`config.mk`:
```
export PLATFORM = asap7
export DESIGN_NAME = riscv_mc_control
export DESIGN_NICKNAME = d
export VERILOG_FILES = /design/src/rtl/riscv_pkg.sv /design/src/rtl/riscv_alu_decoder.sv /design/src/rtl/riscv_mc_control.sv
export SDC_FILE = /design/constraint.sdc
export NUM_CORES = 1
export LEC_CHECK = 0
export ABC_AREA = 1
export BUFFER_PORTS_ARGS = -buffer_cell BUFx2_ASAP7_75t_R
export CORE_MARGIN = 1.5
export CORE_UTILIZATION = 45
export CORNER = TC
export DETAILED_ROUTE_END_ITERATION = 10
export PLACE_DENSITY = 0.74
export SLEW_MARGIN = 30
export SYNTH_ARGS = -nofsm -noshare
export SYNTH_HDL_FRONTEND = slang
export SYNTH_SLANG_ARGS = --single-unit
```
`constraint.sdc`:
```
# times in ps, capacitances in fF
create_clock -name clk -period 230 [get_ports clk]
set_input_delay 0 -clock clk [delete_from_list [all_inputs] [get_ports clk]]
set_output_delay 0 -clock clk [all_outputs]
set_load 1 [all_outputs]
```
`src/rtl/riscv_pkg.sv`:
```
// -----------------------------------------------------------------------------
// riscv_pkg
// Shared types and constants for the multicycle RISC-V control path:
//   - state_t     : control FSM states
//   - OP_*        : supported major opcodes
//   - alu_op_t    : main-FSM to ALU-decoder operation class
//   - ALU_*       : alu_control encodings driven to the datapath ALU
//   - op_supported: true for every opcode the FSM can execute
// -----------------------------------------------------------------------------
package riscv_pkg;

  typedef enum logic [3:0] {
    S_FETCH,
    S_DECODE,
    S_MEMADR,
    S_MEMREAD,
    S_MEMWB,
    S_MEMWRITE,
    S_EXECUTER,
    S_EXECUTEI,
    S_ALUWB,
    S_BEQ,
    S_JAL
  } state_t;

  localparam logic [6:0] OP_LOAD   = 7'b0000011;
  localparam logic [6:0] OP_STORE  = 7'b0100011;
  localparam logic [6:0] OP_RTYPE  = 7'b0110011;
  localparam logic [6:0] OP_ITYPE  = 7'b0010011;
  localparam logic [6:0] OP_BRANCH = 7'b1100011;
  localparam logic [6:0] OP_JAL    = 7'b1101111;

  typedef enum logic [1:0] {
    ALUOP_ADD   = 2'b00,
    ALUOP_SUB   = 2'b01,
    ALUOP_FUNCT = 2'b10
  } alu_op_t;

  localparam logic [2:0] ALU_ADD = 3'b000;
  localparam logic [2:0] ALU_SUB = 3'b001;
  localparam logic [2:0] ALU_AND = 3'b010;
  localparam logic [2:0] ALU_OR  = 3'b011;
  localparam logic [2:0] ALU_SLT = 3'b101;

  function automatic logic op_supported(input logic [6:0] op);
    return (op == OP_LOAD)  || (op == OP_STORE)  || (op == OP_RTYPE) ||
           (op == OP_ITYPE) || (op == OP_BRANCH) || (op == OP_JAL);
  endfunction

endpackage

```
`src/rtl/riscv_alu_decoder.sv`:
```
// -----------------------------------------------------------------------------
// riscv_alu_decoder
// Turns the FSM's ALU operation class plus instruction fields into the ALU
// control code.
//   alu_op      : operation class from the control FSM
//   funct3      : instruction bits 14:12
//   op_5        : opcode bit 5 (1 = R-type, 0 = I-type for the ALU group)
//   funct7      : instruction bit 30
//   alu_control : ALU function select
// -----------------------------------------------------------------------------
module riscv_alu_decoder
  import riscv_pkg::*;
(
  input  alu_op_t    alu_op,
  input  logic [2:0] funct3,
  input  logic       op_5,
  input  logic       funct7,
  output logic [2:0] alu_control
);

  always_comb begin
    // NOTE: default first so every path assigns alu_control and no latch is inferred.
    alu_control = ALU_ADD;
    case (alu_op)
      ALUOP_SUB: alu_control = ALU_SUB;
      ALUOP_FUNCT: begin
        case (funct3)
          // Only R-type sub sets bit 30; addi uses that bit as immediate data.
          3'b000:  alu_control = (op_5 && funct7) ? ALU_SUB : ALU_ADD;
          3'b010:  alu_control = ALU_SLT;
          3'b110:  alu_control = ALU_OR;
          3'b111:  alu_control = ALU_AND;
          default: alu_control = ALU_ADD;
        endcase
      end
      default: alu_control = ALU_ADD;
    endcase
  end

endmodule

```
`src/rtl/riscv_mc_control.sv`:
```
// -----------------------------------------------------------------------------
// riscv_mc_control
// Control unit of a multicycle RISC-V core (lw, sw, R-type, I-type ALU, beq,
// jal). A Moore FSM sequences the datapath; control outputs are decoded from
// the registered state.
//   clk, rst_n     : clock, synchronous active-low reset
//   op, funct3,    : instruction fields from the instruction register
//   funct7
//   zero           : ALU zero flag (branch resolution)
//   mem_ready      : memory access completes this cycle
//   pc_write, adr_src, mem_write, ir_write, reg_write, result_src,
//   alu_src_a, alu_src_b, imm_src, alu_control : datapath controls
//   instr_done     : pulse in the last cycle of a retiring instruction
//   illegal_op     : pulse in DECODE when the opcode is unsupported
// Build option: define RISCV_MC_MEM_WAIT_EN to make FETCH, MEMREAD and
// MEMWRITE wait for mem_ready; otherwise mem_ready is ignored.
// -----------------------------------------------------------------------------
module riscv_mc_control
  import riscv_pkg::*;
(
  input  logic       clk,
  input  logic       rst_n,
  input  logic [6:0] op,
  input  logic [2:0] funct3,
  input  logic       funct7,
  input  logic       zero,
  input  logic       mem_ready,
  output logic       pc_write,
  output logic       adr_src,
  output logic       mem_write,
  output logic       ir_write,
  output logic       reg_write,
  output logic [1:0] result_src,
  output logic [1:0] alu_src_a,
  output logic [1:0] alu_src_b,
  output logic [1:0] imm_src,
  output logic [2:0] alu_control,
  output logic       instr_done,
  output logic       illegal_op
);

  state_t  state_q, state_d;
  alu_op_t alu_op;
  logic    mem_ok;
  logic    pc_update, branch;
  logic    ir_write_s, mem_write_s, reg_write_s, done_s, illegal_s;

`ifdef RISCV_MC_MEM_WAIT_EN
  assign mem_ok = mem_ready;
`else
  logic unused_mem_ready;
  assign unused_mem_ready = mem_ready;
  assign mem_ok = 1'b1;
`endif

  // Next-state logic; memory states stall until mem_ok.
  always_comb begin
    state_d = state_q;
    case (state_q)
      S_FETCH:    if (mem_ok) state_d = S_DECODE;
      S_DECODE: begin
        case (op)
          OP_LOAD, OP_STORE: state_d = S_MEMADR;
          OP_RTYPE:          state_d = S_EXECUTER;
          OP_ITYPE:          state_d = S_EXECUTEI;
          OP_BRANCH:         state_d = S_BEQ;
          OP_JAL:            state_d = S_JAL;
          default:           state_d = S_FETCH;
        endcase
      end
      S_MEMADR:   state_d = (op == OP_LOAD) ? S_MEMREAD : S_MEMWRITE;
      S_MEMREAD:  if (mem_ok) state_d = S_MEMWB;
      S_MEMWB:    state_d = S_FETCH;
      S_MEMWRITE: if (mem_ok) state_d = S_FETCH;
      S_EXECUTER: state_d = S_ALUWB;
      S_EXECUTEI: state_d = S_ALUWB;
      S_ALUWB:    state_d = S_FETCH;
      S_BEQ:      state_d = S_FETCH;
      S_JAL:      state_d = S_ALUWB;
      default:    state_d = S_FETCH;
    endcase
  end

  // Moore output decode from the registered state. FETCH's strobes are
  // qualified by mem_ok so a stalled fetch neither loads IR nor bumps PC.
  always_comb begin
    adr_src     = 1'b0;
    ir_write_s  = 1'b0;
    mem_write_s = 1'b0;
    reg_write_s = 1'b0;
    pc_update   = 1'b0;
    branch      = 1'b0;
    alu_src_a   = 2'b00;
    alu_src_b   = 2'b00;
    alu_op      = ALUOP_ADD;
    result_src  = 2'b00;
    case (state_q)
      S_FETCH: begin
        ir_write_s = mem_ok;
        pc_update  = mem_ok;
        alu_src_b  = 2'b10;
        result_src = 2'b10;
      end
      S_DECODE: begin
        alu_src_a = 2'b01;
        alu_src_b = 2'b01;
      end
      S_MEMADR: begin
        alu_src_a = 2'b10;
        alu_src_b = 2'b01;
      end
      S_MEMREAD:  adr_src = 1'b1;
      S_MEMWB: begin
        result_src  = 2'b01;
        reg_write_s = 1'b1;
      end
      S_MEMWRITE: begin
        adr_src     = 1'b1;
        mem_write_s = 1'b1;
      end
      S_EXECUTER: begin
        alu_src_a = 2'b10;
        alu_op    = ALUOP_FUNCT;
      end
      S_EXECUTEI: begin
        alu_src_a = 2'b10;
        alu_src_b = 2'b01;
        alu_op    = ALUOP_FUNCT;
      end
      S_ALUWB:    reg_write_s = 1'b1;
      S_BEQ: begin
        alu_src_a = 2'b10;
        alu_op    = ALUOP_SUB;
        branch    = 1'b1;
      end
      S_JAL: begin
        alu_src_a = 2'b01;
        alu_src_b = 2'b10;
        pc_update = 1'b1;
      end
      default: ;
    endcase
  end

  // Retirement: a terminal state that is actually leaving for FETCH
  // (MEMWRITE may be stalled on memory).
  always_comb begin
    done_s    = (state_d == S_FETCH) &&
                ((state_q == S_MEMWB) || (state_q == S_MEMWRITE) ||
                 (state_q == S_ALUWB) || (state_q == S_BEQ));
    illegal_s = (state_q == S_DECODE) && !op_supported(op);
  end

  always_comb begin
    case (op)
      OP_STORE:  imm_src = 2'b01;
      OP_BRANCH: imm_src = 2'b10;
      OP_JAL:    imm_src = 2'b11;
      default:   imm_src = 2'b00;
    endcase
  end

  // State-changing strobes are held off while reset is asserted.
  assign pc_write   = rst_n & (pc_update | (branch & zero));
  assign ir_write   = rst_n & ir_write_s;
  assign reg_write  = rst_n & reg_write_s;
  assign mem_write  = rst_n & mem_write_s;
  assign instr_done = rst_n & done_s;
  assign illegal_op = rst_n & illegal_s;

  riscv_alu_decoder u_alu_decoder (
    .alu_op      (alu_op),
    .funct3      (funct3),
    .op_5        (op[5]),
    .funct7      (funct7),
    .alu_control (alu_control)
  );

  // NOTE: sequential state uses non-blocking assignment so every flop samples
  // pre-edge values; the synchronous reset is simply the first branch.
  always_ff @(posedge clk) begin
    if (!rst_n) state_q <= S_FETCH;
    else        state_q <= state_d;
  end

endmodule

```
`asap7_excerpts/config.mk`:
```
# Excerpt of asap7/config.mk
# The design's config.mk overrides what is set with ?=.
export DONT_USE_CELLS          = *x1p*_ASAP7* *xp*_ASAP7*
export DONT_USE_CELLS          += SDF* ICG*
export PLACE_DENSITY ?= 0.60
export MIN_ROUTING_LAYER       ?= M2
export MIN_CLK_ROUTING_LAYER   ?= M4
export MAX_ROUTING_LAYER       ?= M7
```
`asap7_excerpts/tech.lef`:
```
# Excerpt of asap7/lef/asap7_tech_1x_201209.lef
LAYER M2
  TYPE ROUTING ;
  DIRECTION HORIZONTAL ;
  WIDTH 0.018 ;
  PITCH 0.045 0.036 ;
END M2
LAYER M3
  TYPE ROUTING ;
  DIRECTION VERTICAL ;
  PITCH 0.036 ;
  WIDTH 0.018 ;
END M3
LAYER M4
  TYPE ROUTING ;
  DIRECTION HORIZONTAL ;
  PITCH 0.048 ;
  WIDTH 0.024 ;
END M4
LAYER M5
  TYPE ROUTING ;
  DIRECTION VERTICAL ;
  PITCH 0.048 ;
  WIDTH 0.024 ;
END M5
LAYER M6
  TYPE ROUTING ;
  DIRECTION HORIZONTAL ;
  PITCH 0.064 ;
  WIDTH 0.032 ;
END M6
LAYER M7
  TYPE ROUTING ;
  DIRECTION VERTICAL ;
  PITCH 0.064 ;
  WIDTH 0.032 ;
  TYPE ROUTING ;
  DIRECTION VERTICAL ;
END M7
# Excerpt of asap7/lef/asap7sc7p5t_28_R_1x_220121a.lef
SITE asap7sc7p5t
  CLASS CORE ;
  SIZE 0.054 BY 0.270 ;
END asap7sc7p5t
```
`asap7_excerpts/setRC.tcl`:
```
# Excerpt of asap7/setRC.tcl
# Resistance in kohm and capacitance in fF, per um of wire. Final timing uses extracted values instead.
set_layer_rc -layer M2 -resistance 4.62311E-02 -capacitance 1.84542E-01
set_layer_rc -layer M3 -resistance 3.63251E-02 -capacitance 1.53955E-01
set_layer_rc -layer M4 -resistance 2.03083E-02 -capacitance 1.89434E-01
set_layer_rc -layer M5 -resistance 1.93005E-02 -capacitance 1.71593E-01
set_layer_rc -layer M6 -resistance 1.18619E-02 -capacitance 1.76146E-01
set_layer_rc -layer M7 -resistance 1.25311E-02 -capacitance 1.47030E-01
set_wire_rc -signal -resistance 3.23151E-02 -capacitance 1.73323E-01
set_wire_rc -clock -resistance 5.13971E-02 -capacitance 1.44549E-01
```
`asap7_excerpts/cells.lib`:
```
/* Excerpt of the cell library that the flow read, with its values unchanged. Cells: for some kinds
   of gate, the type with the most instances after synthesis of the first run. Some cells of the
   worst setup path after synthesis of the first run are included. Delay tables are given for some
   arcs of that path, cut to the rows and columns near its slews and loads. All files have the units
   and conditions of the first. Other cells, attributes and tables are omitted. */
/* asap7/lib/NLDM/asap7sc7p5t_AO_RVT_TT_nldm_211120.lib.gz */
library (asap7sc7p5t_AO_RVT_TT_nldm_211120) {
  delay_model : table_lookup;
  capacitive_load_unit (1,ff);
  leakage_power_unit : "1pW";
  time_unit : "1ps";
  voltage_unit : "1V";
  nom_temperature : 25;
  nom_voltage : 0.7;
  operating_conditions (PVT_0P7V_25C) {
    process : 1;
    temperature : 25;
    voltage : 0.7;
  }
  cell (AOI21x1_ASAP7_75t_R) {
    area : 0.11664;
    leakage_power () {
      value : 126.959;
    }
    pin (Y) {
      direction : output;
      function : "(!A1 * !B) + (!A2 * !B)";
    }
    pin (A1) {
      direction : input;
      capacitance : 1.11252;
    }
    pin (A2) {
      direction : input;
      capacitance : 0.963289;
    }
    pin (B) {
      direction : input;
      capacitance : 1.13437;
    }
  }
}
/* asap7/lib/NLDM/asap7sc7p5t_INVBUF_RVT_TT_nldm_220122.lib.gz */
library (asap7sc7p5t_INVBUF_RVT_TT_nldm_211120) {
  lu_table_template (delay_template_7x7_x1) {
    variable_1 : input_net_transition;
    variable_2 : total_output_net_capacitance;
  }
  cell (INVx1_ASAP7_75t_R) {
    area : 0.04374;
    leakage_power () {
      value : 51.1588;
    }
    pin (Y) {
      direction : output;
      function : "!A";
    }
    pin (A) {
      direction : input;
      capacitance : 0.619928;
    }
  }
  cell (INVx3_ASAP7_75t_R) {
    area : 0.0729;
    pin (Y) {
      direction : output;
      function : "!A";
      timing () {
        related_pin : "A";
        timing_sense : negative_unate;
        timing_type : combinational;
        cell_rise (delay_template_7x7_x1) {
          index_1 ("40, 80, 160");
          index_2 ("1.44, 2.88, 5.76");
          values ( \
            "12.9711, 17.0825, 23.2044", \
            "17.4145, 23.0968, 31.5099", \
            "23.4806, 31.1677, 43.0006" \
          );
        }
      }
    }
    pin (A) {
      direction : input;
      capacitance : 1.76686;
    }
  }
}
/* asap7/lib/NLDM/asap7sc7p5t_OA_RVT_TT_nldm_211120.lib.gz */
library (asap7sc7p5t_OA_RVT_TT_nldm_211120) {
  lu_table_template (delay_template_7x7_x1) {
    variable_1 : input_net_transition;
    variable_2 : total_output_net_capacitance;
  }
  cell (OAI21x1_ASAP7_75t_R) {
    area : 0.11664;
    pin (Y) {
      direction : output;
      function : "(!A1 * !A2) + (!B)";
      timing () {
        related_pin : "A1";
        timing_sense : negative_unate;
        timing_type : combinational;
        cell_rise (delay_template_7x7_x1) {
          index_1 ("20, 40, 80");
          index_2 ("0.72, 1.44");
          values ( \
            "14.9952, 18.023", \
            "19.4931, 23.4895", \
            "25.6414, 30.8957" \
          );
        }
      }
    }
    pin (A1) {
      direction : input;
      capacitance : 1.1124;
    }
    pin (A2) {
      direction : input;
      capacitance : 0.952497;
    }
    pin (B) {
      direction : input;
      capacitance : 1.25069;
    }
  }
}
/* asap7/lib/NLDM/asap7sc7p5t_SEQ_RVT_TT_nldm_220123.lib */
library (asap7sc7p5t_SEQ_RVT_TT_nldm_220123) {
  lu_table_template (delay_template_7x7) {
    variable_1 : input_net_transition;
    variable_2 : total_output_net_capacitance;
  }
  cell (DFFHQNx1_ASAP7_75t_R) {
    area : 0.2916;
    pin (QN) {
      direction : output;
      function : "IQN";
      timing () {
        related_pin : "CLK";
        timing_sense : non_unate;
        timing_type : rising_edge;
        cell_fall (delay_template_7x7) {
          index_1 ("5, 10");
          index_2 ("5.76, 11.52, 23.04");
          values ( \
            "71.3712, 92.0028, 130.155", \
            "73.1098, 93.7363, 131.906" \
          );
        }
      }
    }
    pin (CLK) {
      direction : input;
      capacitance : 0.474736;
    }
    pin (D) {
      direction : input;
      capacitance : 0.558822;
    }
    ff (IQN,IQNN) {
      clocked_on : "CLK";
      next_state : "!D";
    }
  }
}
/* asap7/lib/NLDM/asap7sc7p5t_SIMPLE_RVT_TT_nldm_211120.lib.gz */
library (asap7sc7p5t_SIMPLE_RVT_TT_nldm_211120) {
  lu_table_template (delay_template_7x7_x1) {
    variable_1 : input_net_transition;
    variable_2 : total_output_net_capacitance;
  }
  cell (AND3x1_ASAP7_75t_R) {
    area : 0.08748;
    leakage_power () {
      value : 100.76;
    }
    pin (Y) {
      direction : output;
      function : "(A * B * C)";
    }
    pin (A) {
      direction : input;
      capacitance : 0.589755;
    }
    pin (B) {
      direction : input;
      capacitance : 0.553015;
    }
    pin (C) {
      direction : input;
      capacitance : 0.55229;
    }
  }
  cell (NAND2x1_ASAP7_75t_R) {
    area : 0.08748;
    leakage_power () {
      value : 91.2355;
    }
    pin (Y) {
      direction : output;
      function : "(!A) + (!B)";
      timing () {
        related_pin : "B";
        timing_sense : negative_unate;
        timing_type : combinational;
        cell_fall (delay_template_7x7_x1) {
          index_1 ("20, 40");
          index_2 ("1.44, 2.88, 5.76");
          values ( \
            "13.1088, 17.7457, 25.9856", \
            "16.8992, 23.1671, 32.7547" \
          );
        }
      }
    }
    pin (A) {
      direction : input;
      capacitance : 0.990183;
    }
    pin (B) {
      direction : input;
      capacitance : 0.990331;
    }
  }
  cell (NOR2x1_ASAP7_75t_R) {
    area : 0.08748;
    leakage_power () {
      value : 82.0628;
    }
    pin (Y) {
      direction : output;
      function : "(!A * !B)";
    }
    pin (A) {
      direction : input;
      capacitance : 1.00136;
    }
    pin (B) {
      direction : input;
      capacitance : 1.01718;
    }
  }
  cell (OR3x1_ASAP7_75t_R) {
    area : 0.08748;
    pin (Y) {
      direction : output;
      function : "(A) + (B) + (C)";
      timing () {
        related_pin : "A";
        timing_sense : positive_unate;
        timing_type : combinational;
        cell_fall (delay_template_7x7_x1) {
          index_1 ("10, 20, 40");
          index_2 ("2.88, 5.76, 11.52");
          values ( \
            "36.3023, 46.604, 65.7187", \
            "39.1567, 49.4658, 68.614", \
            "44.7739, 55.0552, 74.2353" \
          );
        }
      }
    }
    pin (A) {
      direction : input;
      capacitance : 0.591509;
    }
    pin (B) {
      direction : input;
      capacitance : 0.553062;
    }
    pin (C) {
      direction : input;
      capacitance : 0.553348;
    }
  }
}
```
Yosys cells after proc, flatten, opt, wreduce, memory -nomap -nowiden --
Index checks and enable logic that the tools add are counted.
Storage, ports and cells: bits in registers 4, output and inout port bits 18, logic and storage cells 71
Operators by class: multiplexer cells 17, reduce and logical (&&, ||, !) cells 24, bitwise logic cells 8, eq/ne operators 21
Operators by type and width (count):
- 4-bit case mux with 5 select lines | 2
- 4-bit by 3-bit equality test with 1-bit output, second input constant | 4
- 2-bit case mux with 2 select lines | 4
- 7-bit by 6-bit equality test with 1-bit output, second input constant | 2
- 7-bit equality test, second input constant | 2
- 4-bit equality test, second input constant | 3
- 3-bit case mux with 4 select lines | 1
- 2-bit OR reduction | 6
- 4-bit by 2-bit equality test with 1-bit output, second input constant | 2
- 4-bit logical NOT | 2
- 1-bit logical OR | 8
- 1-bit AND | 7
- 7-bit by 2-bit equality test with 1-bit output, second input constant | 1
- 7-bit by 5-bit equality test with 1-bit output, second input constant | 1
- 1-bit two-way mux | 7
- 3-bit equality test, second input constant | 2
- 2-bit case mux with 3 select lines | 1
- 3-bit case mux with 2 select lines | 1
- 3-bit OR reduction | 2
- 4-bit by 1-bit equality test with 1-bit output, second input constant | 1
- 4-bit OR reduction | 1
- 3-bit by 2-bit equality test with 1-bit output, second input constant | 1
- 1-bit logical AND | 3
- 3-bit logical NOT | 1
- 5 further kinds | 5

Logic depth before layout (Yosys ltp) --
Gate-level depths: netlist of the first run.
word-level depth 9, gate-level depth with buffers 7, gate-level depth less buffers 6

Cells and area by module --
Synthesis of the first run repeated with hierarchy kept, for this count alone.
Unflattened totals: cells, all modules 85, area, all modules 9.200 um^2
By module, submodules not included:
- riscv_mc_control | times used 1, cells an instance 73, sequential area each 1.166 um^2, area each 7.990 um^2
- riscv_alu_decoder | times used 1, cells an instance 12, sequential area each 0.000 um^2, area each 1.210 um^2

Worst setup path after synthesis of the first run --
No wires, ideal clock.
path type flip-flop to flip-flop, start point register state_q[0], end point register state_q[1], stages on the path, launching flop included 5, data arrival time 166.7 ps, period minus slack after synthesis 188.1 ps, library setup time 21.4 ps, path slack 41.9 ps, cells stage by stage DFFHQNx1 INVx3 NAND2x1 OR3x1 OAI21x1
On the way: cells in the longest elaborated chain, start to end 3, elaborated cells between the ends (all ways) 9, those cells by class 6 x eq/ne; 1 x mux; 2 x reduce/logical
RTL lines:
- start: declaration | RTL line riscv_mc_control.sv:42 | state_t state_q, state_d;
- start signal: assignment | RTL line riscv_mc_control.sv:183 | else state_q <= state_d;
- 4-bit equality test or 4-bit by 3-bit equality test with 1-bit output (tied branches) | RTL line riscv_mc_control.sv:59 | case (state_q)
- 3-bit OR reduction (no source line)
- 4-bit case mux with 5 select lines (*) | RTL line riscv_mc_control.sv:59
Mark *: on every way between the ends. The rest lies on a longest branch, timed or not. A chain may end at the register's enable or synchronous reset.

Worst setup path after layout of the first run --
start point register state_q[3], end point output port reg_write
On the way: cells in the longest elaborated chain, start to end 4, elaborated cells between the ends (all ways) 5, those cells by class 2 x eq/ne; 1 x mux; 1 x bitwise; 1 x reduce/logical
RTL lines:
- 4-bit by 3-bit equality test with 1-bit output or 4-bit equality test (tied branches) | RTL line riscv_mc_control.sv:97 | case (state_q)
- 2-bit OR reduction (no source line) (*)
- 1-bit two-way mux (*) | RTL line riscv_mc_control.sv:97
- 1-bit AND (*) | RTL line riscv_mc_control.sv:166 | assign reg_write = rst_n & reg_write_s;
- end: declaration | RTL line riscv_mc_control.sv:32 | output logic reg_write,
Marks and branches as above.

The excerpt's cells in the synthesized netlist of the first run --
Cells by type:
- INVx1 | count 12, area 0.525 um^2
- NOR2x1 | count 9, area 0.787 um^2
- AND3x1 | count 8, area 0.700 um^2
- NAND2x1 | count 7, area 0.612 um^2
- AOI21x1 | count 6, area 0.700 um^2
- OAI21x1 | count 6, area 0.700 um^2
- DFFHQNx1 | count 4, area 1.166 um^2
- OR3x1 | count 4, area 0.350 um^2
- INVx3 | count 3, area 0.219 um^2
- types not in the excerpt (12) | count 29, area 3.645 um^2
- all cells | count 88, area 9.404 um^2

Cell delays on the worst setup path before layout of the first run --
No wires, ideal clock.
Start of the path: path type flip-flop to flip-flop, clock arrival at the launching flip-flop 0.0 ps
Arcs:
- DFFHQNx1 | timing arc CLK -> QN, edge in and out rise -> fall, slew at the input 0.0 ps, fanout 5, load 5.99 fF, cell delay 70.4 ps
- INVx3 | timing arc A -> Y, edge in and out fall -> rise, slew at the input 54.5 ps, fanout 4, load 4.42 fF, cell delay 23.0 ps
- NAND2x1 | timing arc B -> Y, edge in and out rise -> fall, slew at the input 26.4 ps, fanout 2, load 1.90 fF, cell delay 16.0 ps
- OR3x1 | timing arc A -> Y, edge in and out fall -> fall, slew at the input 19.1 ps, fanout 3, load 3.43 fF, cell delay 40.9 ps
- OAI21x1 | timing arc A1 -> Y, edge in and out fall -> rise, slew at the input 29.8 ps, fanout 1, load 0.56 fF, cell delay 16.4 ps
End of the path: data arrival time 166.7 ps, data required time 208.6 ps, path slack 41.9 ps

==> summary.txt, run 1 <==
Outcome
  – Status: finished clean

Logic synthesis
  – Most frequent cells after synthesis: INVx1 (12), NOR2x1 (9), AND3x1 (8)
  – Yosys synthesis warning count: 1
  – Area leader, netlist: DFFHQNx1
  – #FFs+latches synth: 4
  – Syn Inst Count: between 80 and 90
  – Synth Flop Type: DFFHQNx1
  – Register area share after synthesis: between 10% and 20%
  – Async set-reset flop share out of synthesis: 0%
  – Syn Nets: around 100
  – Cell Area, Synth: approximately 9.4 um^2
  – Most frequent cell after synthesis: INVx1
  – Share of the synthesized area in the top cell type: 12.4%
  – Unique masters post-synth: 21
  – Mean post-synth cell area: approximately 0.11 um^2
  – Synth area leaders: DFFHQNx1 (12%), NOR2x1 (8.4%), AND3x1 (7.4%)

Global route
  – Largest net degree at the start of global routing: 8
  – Total gr overflow: 0
  – Vias in the first global route: roughly 800
  – GR Util All Layers: under 10%
  – First-pass GRT wire length: between 300 and 400 um

STA
  – Post-route minimum period: 224 ps
  – Hold_ws: 8.67 ps
  – Period utilization: a little over nine tenths
  – Slew @ Worst Pin: approximately 53 ps
  – Final setup viols: 0
  – Achievable Freq: around 4500 MHz
  – Final hold vios: 0
  – Relative slew slack: between 80 and 90%
  – Max-slew violation count: 0
  – Setup TNS: 0 ps
  – RSZ-0062 raised after global routing: yes
  – Clk_skew: approximately 1.1 ps

Pwr
  – Pwr Total: ~74 uW
  – Maximum vdd drop: between 0.002 and 0.003 V
  – Pwr dens: about 5400 mW/mm^2
  – Static Leakage: 13.7 nW

Setup path
  – Type of origin of the critical path: flop
  – CP Launch Point: state_q[3]
  – CP endpoint kind: primary output
  – WP data arrival: 224 ps
  – Worst R2R Start: state_q[2]
  – Required time worst endpoint: roughly 230 ps
  – Setup Crit Path Kind: reg2out
  – Worst-path fanout max: 5

Route
  – Post-route ant nets: 0
  – Via count: 803
  – M3 wire len: slightly below 100 um
  – Routed wl M4: between 20 and 25 um
  – Top sig layer: M5
  – Routed WL: 201 um
  – Vias per cell: 4.96
  – M2 wire length: 70 um
  – Wire length per cell: 1.24 um
  – Initial DRC count: 12
  – Pre-antenna DRT Iters: 2
  – # DRC: 0

Flow run
  – Max_cap viols: 0

Layout
  – Fin nets: approximately 150
  – Layout area overhead: 44.7%
  – Max reg flops: 4
  – Final Cell Area: around 14 um^2
  – Largest Register: state_q
  – Antenna cells: 0
  – Regs by FF count: state_q x4
  – Share of layout cells above drive strength 1: 54.6%
  – Finished Core Util: between 60 and 70%

Die
  – Die H: between 7 and 8 um
  – Die Wd: ~7.6 um
  – Die area: 57.3 um^2
  – Std cell rows: 16
  – Placeable Area: 19.6 um^2
  – IO Count: 33
  – Initial Util: between 40% and 50%

Placed design
  – Buffers on Ports: 31
  – Placed Area: between 10 and 15 um^2
  – Routability cong.: about 0.47
  – Detailed placer's ending HPWL: 181 um

Worst hold path
  – Min-delay src: rst_n
  – Worst min path class: in2reg

CTS
  – Clock-pin slew on the worst setup and hold paths: roughly 9.2 ps
  – CTS Buf Count: 3
  – Clock buffer depth: 2
  – Sink Count: 4
  – CTS tree: done
  – Worst-Skew Late Latency: about 34 ps
  – CTS root buf: BUFx2
  – H-tree levels: 1
==> per-stage QoR <==
stage / instances / worst slack (ps)
4_1_cts: 156 / 0.390
3_5_place_dp: 150 / 29.7
3_3_place_gp: 150 / 30.2
6_report: 162 / 5.77
5_1_grt: 162 / -0.909
2_1_floorplan: 88 / 41.9
==> power by group <==
group          switching (mW)  total [mW]  internal, mW
registers            0.000751      0.0222        0.0215
clock network         0.00774      0.0208        0.0131
logic                  0.0162      0.0307        0.0145
==> path summary, 6_finish.rpt <==
path	depth (start not counted)	slack, ps	end
min	4	9	state_q[3]
max reg2reg	6	41	state_q[2]
min reg2reg	4	104	state_q[0]
max	6	6	reg_write
==> timing repair <==
item,in CTS,in global routing
resized for setup,2,1
hold buffers,1,0
setup buffers,2,6
gates cloned,0,0
pin swaps,0,3
hold endpoints to repair,1,0
endpoints found under the setup margin,9,7
==> metal layers <==
metal  up-vias  track usage [%]
M1         360                -
M2         387             8.70
M3          43             8.81
M4          13             2.35
M5           0             1.88
M6           0                0
M7           -                0
==> final cells by class <==
type,count,area (um^2)
tap,32,0.933
timing repair buffer,40,3.15
fill,121,5.99
multi-input combinational,65,7.14
clock buffer,3,0.219
inverter,18,0.962
sequential,4,1.20
==> cells by family after synthesis <==
kind of cell | synth area share [%]
AND/OR/NAND/NOR | 58.0
buffers and inverters | 11.8
AO/OA/AOI/OAI | 17.8
flip-flops | 12.4
==> cells in the final DEF, fill, tap and decap left out <==
master | synthesis | routed
BUFx6f | 1 | 2
OA21x2 | 1 | 1
OR3x1 | 4 | 4
OR2x2 | 1 | 1
NOR2x1 | 9 | 9
DFFHQNx1 | 4 | 2
INVx3 | 3 | 3
AND3x2 | 0 | 1
DFFHQNx2 | 0 | 2
AND2x4 | 3 | 3
AOI21x1 | 6 | 6
INVx2 | 2 | 2
NOR2x2 | 3 | 3
AND2x2 | 6 | 6
INVx1 | 12 | 12
NAND3x2 | 1 | 1
AND3x1 | 8 | 7
NAND2x1 | 7 | 7
INVx5 | 1 | 1
BUFx3 | 0 | 6
OAI21x1 | 6 | 6
AO21x1 | 2 | 2
NAND2x2 | 4 | 4
NOR3x1 | 4 | 4
BUFx2 | 0 | 35
==> critical path, cell delays in order (launching register included) <==
cell	delay (ps)
DFFHQNx1	63
BUFx6f	27
INVx1	11
NOR2x1	19
OA21x2	32
AND2x2	19
BUFx2	19
Power figures use the tool's default switching activity.
==> run 2: changes to the inputs <==
- MAX_ROUTING_LAYER: not set -> M5
==> run 2 against run 1 <==
Sequential power is essentially flat. Hold slack is essentially flat. First-iteration DRC count grew 8.3%. Global-route usage grew 1.1 points. Via count shrank 0.12%. Sequential cell count is the same. Sequential share of layout area grew 0.12 points. Core utilization shrank 0.97 points. Register-to-register slack gained 10 ps. Critical path type unchanged. Largest power group unchanged.
==> summary.txt, run 2 (same netlist as run 1, synthesis figures left out) <==
Outcome
  – Status: finished clean

STA
  – Final worst slack: 6.00 ps (+0.231 ps)
  – Clk_skew: 1.34 ps (+0.215 ps)
  – Post-route minimum period: 224 ps (-0.231 ps)
  – Max-slew violation count: 0 (unchanged)
  – Setup TNS: 0 ps (unchanged)
  – Final setup viols: 0 (unchanged)
  – Period utilization: 97.4% (-0.10 points)
  – Slew @ Worst Pin: 48.0 ps (-4.70 ps)
  – Relative slew slack: 85.0% (+1.5 points)
  – RSZ-0062 raised after global routing: no
  – Final hold vios: 0 (unchanged)
  – Achievable Freq: 4460 MHz (+0.10%)

Route
  – Via count: 802 (-0.12%)
  – Pre-antenna DRT Iters: 2 (unchanged)
  – # DRC: 0 (unchanged)
  – Routed WL: 192 um (-4.5%)
  – Post-route ant nets: 0 (unchanged)
  – Initial DRC count: 13 (+1)
  – Vias per cell: 5.01 (+1.1%)
  – Wire length per cell: 1.20 um (-3.3%)

Pwr
  – Maximum vdd drop: 0.00254 V (-2.8%)
  – Pwr dens: 5440 mW/mm^2 (+0.33%)
  – Static Leakage: 13.3 nW (-2.8%)
  – Sw Ratio: 33.0% (-0.46 points)
  – Sequential power share: 30.5% (+0.3 points)
  – P_sw: 24.1 uW (-2.4%)
  – Logic pwr share: 41.4% (-0.2 points)
  – Internal Power: 48.9 uW (-0.38%)
  – Clock power frac: 28.1% (about the same)

Worst hold path
  – Hold path cells: 4 (unchanged)
  – Worst min path class: in2reg

CTS
  – CTS root buf: BUFx2
  – Clock buffer depth: 2 (unchanged)
  – CTS Buf Count: 3 (unchanged)
  – CTS tree: done
  – Worst-Skew Late Latency: 34 ps (about the same)
  – H-tree levels: 1 (unchanged)
  – Clock-pin slew on the worst setup and hold paths: 9 ps (about the same)
  – Sink Count: 4 (unchanged)

Layout
  – Most frequent cells in the layout: BUFx2 (35), INVx1 (12), NOR2x1 (9)
  – Fin nets: 145 (-1.4%)
  – Max reg flops: 4 (unchanged)
  – Share of layout cells above drive strength 1: 53.1% (-1.5 points)
  – Largest Register: state_q
  – Fill cells: 124 (+2.5%)
  – Layout area overhead: 42.6%
  – Regs by FF count: state_q x4
  – Most common cell after layout, fill and taps aside: BUFx2
  – Antenna cells: 0 (unchanged)

Global route
  – Total gr overflow: 0 (unchanged)
  – GR Util All Layers: 5.52% (+1.1 points)
  – First-pass GRT wire length: 327 um (-3.5%)
  – Vias in the first global route: 794 (-0.38%)
  – Largest net degree at the start of global routing: 8 (unchanged)

Flow run
  – Max_cap viols: 0 (unchanged)

Setup path
  – Setup Crit Path Kind: reg2out
  – Required time worst endpoint: 230 ps (about the same)
  – Type of origin of the critical path: flop
  – Worst R2R Path Depth: 4 (-2)
  – WP data arrival: 224 ps (about the same)
  – Slowest stage delay, CP: 65 ps (+3 ps)
  – Critical path's slowest cell: DFFHQNx1
  – CP endpoint kind: primary output
  – CP Cell Sequence: NAND2x2 -> INVx3 -> AND2x4 -> OR3x1 -> BUFx2
  – Worst-path fanout max: 5 (unchanged)

Die
  – Die H: 7.57 um (unchanged)
  – Placeable Area: 19.6 um^2 (unchanged)
  – Std cell rows: 16 (unchanged)
  – IO Count: 33 (unchanged)
  – Initial Util: 48.0% (unchanged)
  – Die area: 57.3 um^2 (unchanged)
  – Die Wd: 7.57 um (unchanged)

Placed design
  – Routability cong.: 0.522 (+10%)
  – Buffers on Ports: 31 (unchanged)
  – Detailed placer's ending HPWL: 180 um (-0.77%)
  – Post-Place Worst Slack: 29.8 ps (+0.122 ps)
-- run 2: final cells by class --
type,count,area [um^2],area share (%)
multi-input cells,65,7.13,53.2
repair buffers,38,2.97,22.2
flip-flops and latches,4,1.20,8.91
inverters,18,0.962,7.17
well taps,32,0.933,6.96
clock buffers,3,0.219,1.63
-- run 2: what timing repair did --
action | 4_1_cts | 5_1_grt
endpoints found under the setup margin | 9 | 7
setup buffers | 2 | 4
gates resized for setup | 2 | 0
pin swaps | 0 | 1
endpoints found under the hold margin | 1 | 0
hold buffers | 1 | 0
-- run 2: metrics by stage --
stage	area, um^2	power [mW]	instances	hold slack, ps	utilization, %
after floorplan	9.40	0.0404	88	0.375	-
after global placement	12.5	0.0506	150	28.3	63.5
after detailed placement	12.5	0.0509	150	27.5	63.5
after CTS	13.0	0.0732	156	8.93	66.4
after global routing	13.4	0.0759	160	9.45	68.5
final	13.4	0.0729	160	8.64	68.5
-- run 2: critical path: cells and delay by family (launching register included) --
family                 cells  cell delay (ps)
buffers and inverters      2               38
DFF                        1               65
and+or+nand+nor            3               86
-- run 2: routing by layer --
layer	vias up	wire, um	share of wire, %	global-route usage (%)
M1	356	-	-	-
M2	394	71	37	8.45
M3	39	86	45	8.11
M4	13	19	9.9	1.99
M5	0	15	7.8	2.24
M6	0	0	0	-
M7	-	0	0	-
-- run 2: final timing paths --
kind                   start            to  slack [ps]
setup / recovery  state_q[2]  alu_src_b[0]           6
hold / removal         rst_n    state_q[3]           9
setup reg to reg  state_q[0]    state_q[3]          51
hold reg to reg   state_q[0]    state_q[0]         104
-- run 2: power groups by stage --
stage | Clock, mW | Combinational (mW) | Sequential [mW]
floorplan | 0 | 0.0176 | 0.0228
global placement | 0 | 0.0277 | 0.0229
detailed placement | 0 | 0.0279 | 0.0230
CTS | 0.0206 | 0.0303 | 0.0223
global route | 0.0218 | 0.0319 | 0.0223
finish | 0.0205 | 0.0302 | 0.0222
==> run 3: changes to the inputs <==
- RECOVER_POWER: not set -> 50
==> run 3 against run 2 <==
Final cell count did not move. Largest cell class unchanged. Clock skew did not move. Cell area fell by 0.87%. Routed wire length did not move. Sequential share of layout area rose by 0.078 points. Critical path type unchanged. Via count did not move.
==> summary.txt, run 3 (same netlist as run 1, synthesis figures left out) <==
Outcome
  – Status: finished clean

STA
  – Relative slew slack: 85.0% (unchanged)
  – Period utilization: 97.4% (about the same)
  – Setup TNS: 0 ps (unchanged)
  – Max-slew violation count: 0 (unchanged)
  – Hold_ws: 8.64 ps (unchanged)
  – Slew @ Worst Pin: 48.0 ps (unchanged)
  – Achievable Freq: 4460 MHz (about the same)
  – Clk_skew: 1.34 ps (unchanged)
  – Post-route minimum period: 224 ps (-0.000780 ps)
  – Final setup viols: 0 (unchanged)
  – RSZ-0062 raised after global routing: no
  – Final hold vios: 0 (unchanged)

Die
  – Initial Util: 48.0% (unchanged)
  – Placeable Area: 19.6 um^2 (unchanged)
  – Die H: 7.57 um (unchanged)
  – Die Wd: 7.57 um (unchanged)
  – IO Count: 33 (unchanged)
  – Die area: 57.3 um^2 (unchanged)
  – Std cell rows: 16 (unchanged)

Layout
  – Fin nets: 145 (unchanged)
  – Finished Core Util: 67.9% (-0.60 points)
  – Most common cell after layout, fill and taps aside: BUFx2
  – Antenna cells: 0 (unchanged)
  – Most frequent cells in the layout: BUFx2 (35), INVx1 (12), NOR2x1 (9), NAND2x1 (9), AND3x1 (8)
  – Layout area overhead: 41.4%
  – Share of layout cells above drive strength 1: 51.6% (-1.6 points)
  – Final Cell Area: 13.3 um^2 (-0.87%)
  – Max reg flops: 4 (unchanged)
  – Regs by FF count: state_q x4
  – Largest Register: state_q
  – Fill cells: 125 (+0.81%)
  – Final Non-Filler Cells: 160 (unchanged)

Route
  – Vias per cell: 5.01 (unchanged)
  – Wire length per cell: 1.20 um (unchanged)
  – Via count: 802 (unchanged)
  – Initial DRC count: 13 (unchanged)
  – Pre-antenna DRT Iters: 2 (unchanged)
  – Post-route ant nets: 0 (unchanged)
  – # DRC: 0 (unchanged)
  – Routed WL: 192 um (unchanged)

Setup path
  – Reg2reg setup slack: 51 ps (about the same)
  – Setup Crit Path Kind: reg2out
  – FF-to-FF End: state_q[3]
  – Required time worst endpoint: 230 ps (about the same)
  – Type of origin of the critical path: flop
  – WP data arrival: 224 ps (about the same)
  – Worst-path fanout max: 5 (unchanged)
  – Worst R2R Start: state_q[0]
  – Worst R2R Path Depth: 4 (unchanged)
  – CP endpoint kind: primary output

Global route
  – Total gr overflow: 0 (unchanged)
  – Largest net degree at the start of global routing: 8 (unchanged)
  – Vias in the first global route: 794 (unchanged)
  – GR Util All Layers: 5.52% (unchanged)
  – First-pass GRT wire length: 327 um (unchanged)

CTS
  – H-tree levels: 1 (unchanged)
  – CTS tree: done
  – Clock-pin slew on the worst setup and hold paths: 9 ps (about the same)
  – CTS Buf Count: 3 (unchanged)
  – Clock buffer depth: 2 (unchanged)
  – CTS root buf: BUFx2
  – Sink Count: 4 (unchanged)
  – Worst-Skew Late Latency: 34 ps (about the same)

Pwr
  – Static Leakage: 13.2 nW (-0.91%)
  – Sequential power share: 30.7% (+0.2 points)
  – Logic pwr share: 41.0% (-0.4 points)
  – Maximum vdd drop: 0.00254 V (-0.10%)
  – P_sw: 23.6 uW (-1.8%)
  – Pwr dens: 5440 mW/mm^2 (about the same)
  – Sw Ratio: 32.7% (-0.32 points)
  – Clock power frac: 28.3% (+0.2 points)
  – Internal Power: 48.7 uW (-0.31%)

Placed design
  – Detailed placer's ending HPWL: 180 um (unchanged)
  – Placed Area: 12.5 um^2 (unchanged)
  – Routability cong.: 0.522 (unchanged)
  – Buffers on Ports: 31 (unchanged)
  – Placed cell count: 150 (unchanged)

Worst hold path
  – Hold path cells: 4 (unchanged)
  – Min-delay src: rst_n
  – Worst min path class: in2reg
  – Hold Path End: state_q[3]

Flow run
  – Max_cap viols: 0 (unchanged)
## run 3: what timing repair did
action	CTS	global route
gates resized for setup	2	0
hold endpoints to repair	1	0
setup buffers	2	4
pin swaps	0	1
hold buffers	1	0
endpoints found under the setup margin	9	7
## run 3: power by group through the flow
stage          clock (mW)  combinational (mW)  sequential [mW]
5_1_grt            0.0218              0.0313           0.0223
6_report           0.0205              0.0296           0.0222
4_1_cts            0.0206              0.0303           0.0223
2_1_floorplan           0              0.0176           0.0228
3_3_place_gp            0              0.0277           0.0229
3_5_place_dp            0              0.0279           0.0230
## run 3: worst max path at each step
| stage | startpoint | to | slack (ps) |
|---|---|---|---|
| floorplan | state_q[0] | state_q[1] | 42 |
| global placement | state_q[1] | alu_src_b[0] | 30 |
| detailed placement | state_q[1] | alu_src_b[0] | 30 |
| CTS | state_q[3] | alu_src_b[0] | 1 |
| global route | state_q[2] | alu_src_b[0] | 0.3 |
| finish | state_q[2] | alu_src_b[0] | 6 |
## run 3: metrics by stage
step,worst slack (ps),power [mW]
after floorplan,41.9,0.0404
after global placement,30.1,0.0506
after detailed placement,29.8,0.0509
after CTS,0.964,0.0732
after global routing,0.255,0.0753
final,6.00,0.0724
## run 3: worst max-delay path, stage by stage, from the launching register on
cell,delay [ps]
DFFHQNx1,65
NAND2x2,34
INVx3,18
AND2x4,24
OR3x1,28
BUFx2,20
## run 3: layout make-up
class | instances | area, um^2 | area share (%)
multi-input combinational | 65 | 7.01 | 52.7
timing repair buffer | 38 | 2.97 | 22.4
sequential | 4 | 1.20 | 8.99
inverter | 18 | 0.962 | 7.24
tap | 32 | 0.933 | 7.02
clock buffer | 3 | 0.219 | 1.64
## run 3: routing by layer
| metal | up-vias | GRT usage (%) | routed length (um) |
|---|---|---|---|
| M7 | - | - | 0 |
| M6 | 0 | - | 0 |
| M5 | 0 | 2.24 | 15 |
| M4 | 13 | 1.99 | 19 |
| M3 | 39 | 8.11 | 86 |
| M2 | 394 | 8.45 | 71 |
| M1 | 356 | - | - |
